File: config.mk
export PLATFORM = asap7
export DESIGN_NAME = jk_seq_ctrl
export DESIGN_NICKNAME = d
export VERILOG_FILES = /design/src/rtl/jk_seq_pkg.sv /design/src/rtl/jk_toggle_gen.sv /design/src/rtl/jk_seq_ctrl.sv
export SDC_FILE = /design/constraint.sdc
export NUM_CORES = 1
export LEC_CHECK = 0
export BUFFER_PORTS_ARGS = -buffer_cell BUFx2_ASAP7_75t_R
export CAP_MARGIN = 20
export CELL_PAD_IN_SITES_DETAIL_PLACEMENT = 1
export CELL_PAD_IN_SITES_GLOBAL_PLACEMENT = 2
export CORE_MARGIN = 1
export CORE_UTILIZATION = 32
export CORNER = BC
export CTS_CLUSTER_DIAMETER = 8
export DETAILED_ROUTE_END_ITERATION = 8
export PLACE_DENSITY_LB_ADDON = 0.1
export SLEW_MARGIN = 15
export SYNTH_ARGS = -nofsm -noshare
export SYNTH_HDL_FRONTEND = slang
export SYNTH_HIERARCHICAL = 1
export SYNTH_MINIMUM_KEEP_SIZE = 0
export SYNTH_SLANG_ARGS = --single-unit
File: constraint.sdc
# times in ps, capacitances in fF
create_clock -name clk -period 250 [get_ports clk]
set_input_delay 50 -clock clk [delete_from_list [all_inputs] [get_ports clk]]
set_output_delay 50 -clock clk [all_outputs]
set_load 0.5 [all_outputs]
File: src/rtl/jk_seq_pkg.sv
// Shared types for the jk_ff bank sequencer: command opcodes and controller states.
package jk_seq_pkg;

  typedef enum logic [1:0] {
    OP_CLEAR = 2'b00,
    OP_LOAD  = 2'b01,
    OP_UP    = 2'b10,
    OP_DOWN  = 2'b11
  } op_e;

  typedef enum logic [1:0] {
    S_IDLE = 2'b00,
    S_RUN  = 2'b01,
    S_DONE = 2'b10
  } state_e;

endpackage

File: src/rtl/jk_toggle_gen.sv
// Toggle mask for a ripple up/down count on a jk_ff bank, plus the wrap indicator.
module jk_toggle_gen #(
  parameter int WIDTH = 4
) (
  input  logic [WIDTH-1:0] i_q,
  input  logic             i_down,
  output logic [WIDTH-1:0] o_t,
  output logic             o_wrap
);

  logic [WIDTH-1:0] w_m;
  logic             w_acc;

  // Counting down is counting up on the inverted value.
  assign w_m    = i_down ? ~i_q : i_q;
  assign o_wrap = &w_m;

  always_comb begin
    o_t   = '0;
    w_acc = 1'b1;
    for (int i = 0; i < WIDTH; i++) begin
      o_t[i] = w_acc;
      w_acc  = w_acc & w_m[i];
    end
  end

endmodule

File: src/rtl/jk_seq_ctrl.sv
// Command sequencer driving the j/k inputs of an external jk_ff bank.
module jk_seq_ctrl
  import jk_seq_pkg::*;
#(
  parameter int WIDTH = 4
) (
  input  logic             clk,
  input  logic             rstn,
  input  logic             cmd_valid,
  output logic             cmd_ready,
  input  logic [1:0]       cmd_op,
  input  logic [WIDTH-1:0] cmd_data,
  input  logic             pause,
  input  logic [WIDTH-1:0] q,
  output logic [WIDTH-1:0] j,
  output logic [WIDTH-1:0] k,
  output logic             busy,
  output logic             done,
  output logic             tc
);

  state_e           r_state, w_next;
  op_e              r_op;
  logic [WIDTH-1:0] r_data;
  logic [WIDTH-1:0] r_rem;
  logic             r_tc;

  logic             w_accept;
  logic             w_cnt_op;
  logic             w_in_cnt;
  logic             w_step;
  logic [WIDTH-1:0] w_t;
  logic             w_wrap;

  jk_toggle_gen #(.WIDTH(WIDTH)) u_tgen (
    .i_q    (q),
    .i_down (r_op == OP_DOWN),
    .o_t    (w_t),
    .o_wrap (w_wrap)
  );

  assign cmd_ready = (r_state == S_IDLE);
  assign busy      = (r_state != S_IDLE);
  assign done      = (r_state == S_DONE);
  assign tc        = r_tc;

  assign w_accept  = cmd_valid && cmd_ready;
  assign w_in_cnt  = cmd_op[1];
  assign w_cnt_op  = (r_op == OP_UP) || (r_op == OP_DOWN);
  // Pause only stalls counting runs; CLEAR/LOAD always complete in one edge.
  assign w_step    = (r_state == S_RUN) && (!w_cnt_op || !pause);

  always_ff @(posedge clk) begin
    if (!rstn) begin
      r_state <= S_IDLE;
      r_op    <= OP_CLEAR;
      r_data  <= '0;
      r_rem   <= '0;
      r_tc    <= 1'b0;
    end else begin
      r_state <= w_next;
      if (w_accept) begin
        r_op   <= op_e'(cmd_op);
        r_data <= cmd_data;
        r_tc   <= 1'b0;
        r_rem  <= w_in_cnt ? cmd_data : WIDTH'(1);
      end else if (w_step) begin
        r_rem <= r_rem - WIDTH'(1);
        if (w_cnt_op && w_wrap) r_tc <= 1'b1;
      end
    end
  end

  always_comb begin
    w_next = r_state;
    unique case (r_state)
      S_IDLE: if (w_accept) w_next = (w_in_cnt && cmd_data == '0) ? S_DONE : S_RUN;
      S_RUN:  if (w_step && r_rem == WIDTH'(1)) w_next = S_DONE;
      S_DONE: w_next = S_IDLE;
      default: w_next = S_IDLE;
    endcase
  end

  always_comb begin
    j = '0;
    k = '0;
    if (r_state == S_RUN) begin
      unique case (r_op)
        OP_CLEAR: k = '1;
        OP_LOAD: begin
          j = r_data;
          k = ~r_data;
        end
        OP_UP, OP_DOWN: if (!pause) begin
          j = w_t;
          k = w_t;
        end
        default: ;
      endcase
    end
  end

endmodule

==> run summary <==
Syn Area/Cell - 0.116 um^2
final hold slack - 40.6 ps
peak supply drop - 3.31 mV
area grow syn2layout - 24.6%
total power - 232 uW
PortBufs - 25
nature of the critical path endpoint - primary output
wire length per cell - 1.52 um
GR Layer Usage M3 - 10.0%
Power Dens Cells - 14100 nW/um^2
Startpoint Class - flip-flop
Vias - 1068
Starting Density - 33.5%
Die X - 8.43 um
fin. max-slew vios - 0
setup ws final - 11.0 ps
Mapped Cells - 114
Top Ports - 26
GR peak layer - M2
FILL cells - 285
full die area - 71.1 um^2
Max-slew headroom - 86.1%
reg2reg end - r_rem[2]$_SDFFE_PN0P_
number of global-route vias before repair - 1101
share of cells above drive strength 1 - 55.0%
Critical R2R Launch - r_state[0]$_SDFFE_PN0P_
Yosys warnings - 33
largest net degree at the start of global routing - 16
Final Hold Vio Count - 0
Area after DPL - 16.0 um^2
first-pass iteration count of the detailed router - 2
antenna fix cells - 0
drt drc - 0
Setup CP Type - flip-flop to primary output
Final setup viols - 0
CTS tree - built
CORE AREA - 39.6 um^2
Num CTS Buffers - 3
worst skew pair latency - 31 ps
largest family of logic cells by synthesized area - simple AND/OR/NAND/NOR gates
Seq/Total Area, Yosys - 28.6%
Finished Layout Cells - 186
CP Data Required Time - 200 ps
grt M4 use - 2.70%
Reg2Reg Setup Slack - 93 ps
post-route ant nets - 0
Worst Tran Pin Value - 44.4 ps
Max Cap Violations - 0
Crit Path Max Fanout - 5
total gr overflow - 0
post-synthesis compound-gate area fraction - 29.5%
CP arrival - 189 ps
CTS Sinks - 13
unrepaired setup endpoints after global routing - false
DP Worst Slack - 31.3 ps
final core occ - 41.7%
Simple-Gate Fraction of Synth Area - 30.4%
Critical Path Sink - j[3]
Synth Register Bits - 13
Tcrit/Tclk final - 95.6%
Post-synth ARST share - 0%
syn nets - 128
status - finished clean
first-pass GRT wire length - 473 um
Final Critical Period - 239 ps
detailed-placement wirelength estimate - 226 um
R2R cell count - 4
vias per inst - 5.74
Die H - 8.43 um
Hold Crit Class - primary input to flip-flop
final WL - 283 um
CTS root buffer - BUFx2
initial DRC count - 6
post-synth cell types - 27
Clock transition at path regs - 18 ps
Primary FF master, synth - DFFHQNx1
Tot GR Track Use - 5.28%
Placed Cells - 181
# rows - 23
CTS H-tree depth - 1
Leak - 10.3 nW
Global Route M2 Usage - 11.3%
Post-Syn Area - 13.2 um^2
Worst Skew - 2.02 ps
post-route cell area - 16.5 um^2
final net count - 155
f_max - 4180 MHz
Setup TNS - 0 ps
CTS max path bufs - 2
Adder-Cell Fraction of Synth Area - 0%
Setup crit start - r_op[1]$_SDFFE_PN0P_
xor and xnor area share after synthesis - 2.53%
GPL Wtd Cong - 0.471
-- state kept, by name (all words and copies together) (netlist names) --
signal   count
r_data       4
tc           1
r_state      2
r_rem        4
r_op         2
-- cell usage after synthesis, drive strengths merged (2+ instances only) --
master / n / area [um^2]
AO32: 5 / 0.583
AND3: 9 / 0.802
NOR2: 5 / 0.496
AOI211: 3 / 0.525
INV: 15 / 0.685
OR2: 6 / 0.525
AND4: 2 / 0.204
OA211: 10 / 1.17
OA21: 8 / 0.816
DFFHQN: 13 / 3.79
AO21: 9 / 0.816
OR3: 2 / 0.175
NAND2: 4 / 0.350
BUF: 5 / 0.452
AND2: 13 / 1.20
-- worst max-delay path, stage by stage, from the launching register on --
cell and delay (ps):
DFFHQNx1 47, NOR2x2 17, INVx2 8, AND4x1 23, OR2x2 18, AO32x1 18
AND2x2 15, BUFx2 12
-- layout make-up --
cell class / instances / area (um^2) / share of cell area (%)
Sequential cell: 13 / 3.81 / 23.1
Tap cell: 46 / 1.34 / 8.13
Multi-Input combinational cell: 80 / 8.33 / 50.5
Inverter: 15 / 0.685 / 4.16
Tie cell: 1 / 0.0437 / 0.265
Timing Repair Buffer: 27 / 2.00 / 12.1
Clock buffer: 4 / 0.292 / 1.77
-- layout by cell type, fill, tap and decap left out --
cell type,netlist,layout
OA211x2,10,10
XNOR2x1,1,1
NAND2x1,4,4
AND2x4,1,1
OA21x2,8,8
AND4x1,2,2
XOR2x2,1,1
AND3x1,8,8
AOI211x1,3,3
BUFx2,3,29
TIEHIx1,1,1
NOR2x1,4,3
AO21x1,7,7
OR5x1,1,1
DFFHQNx2,0,1
AND2x2,12,12
AO32x1,5,5
AO21x2,2,2
INVx1,13,13
OR2x2,6,6
INVx2,2,2
NOR3x1,1,1
BUFx3,1,2
AND3x2,1,1
DFFHQNx1,13,12
OR3x1,2,2
NOR2x2,1,2
-- cell families after synthesis --
logic type | after synthesis
AOI/OAI and AO/OA | 35
xor gates and xnor gates | 2
buffers and inverters | 20
DFF | 13
other | 1
and+or+nand+nor | 43
-- power breakdown --
group	internal, mW	switching [mW]	total, mW
Combinational	0.0484	0.0379	0.0863
Clock	0.0213	0.0256	0.0469
Sequential	0.0900	0.00916	0.0992
Total	0.160	0.0726	0.232
-- routing by layer --
layer	part of all wire [%]	wire length (um)
M7	0	0
M6	0	0
M5	4.9	14
M4	7.4	21
M3	44	125
M2	43	121
-- worst min-delay path by stage --
stage / depth (start not counted) / start / end
global route: 2 / cmd_op[0] / r_op[0]$_SDFFE_PN0P_
finish: 2 / cmd_data[0] / r_data[0]$_SDFFE_PN0P_
CTS: 2 / cmd_op[0] / r_op[0]$_SDFFE_PN0P_
floorplan: 2 / tc$_SDFFE_PP0P_ / tc$_SDFFE_PP0P_
detailed placement: 2 / tc$_SDFFE_PP0P_ / tc$_SDFFE_PP0P_
global placement: 2 / tc$_SDFFE_PP0P_ / tc$_SDFFE_PP0P_
-- timing repair --
action                     4_1_cts  5_1_grt
resized for setup                1        1
setup endpoints to repair        1        3
setup buffers                    0        1
hold buffers                     0        0
(Power assumes the default switching activity.)
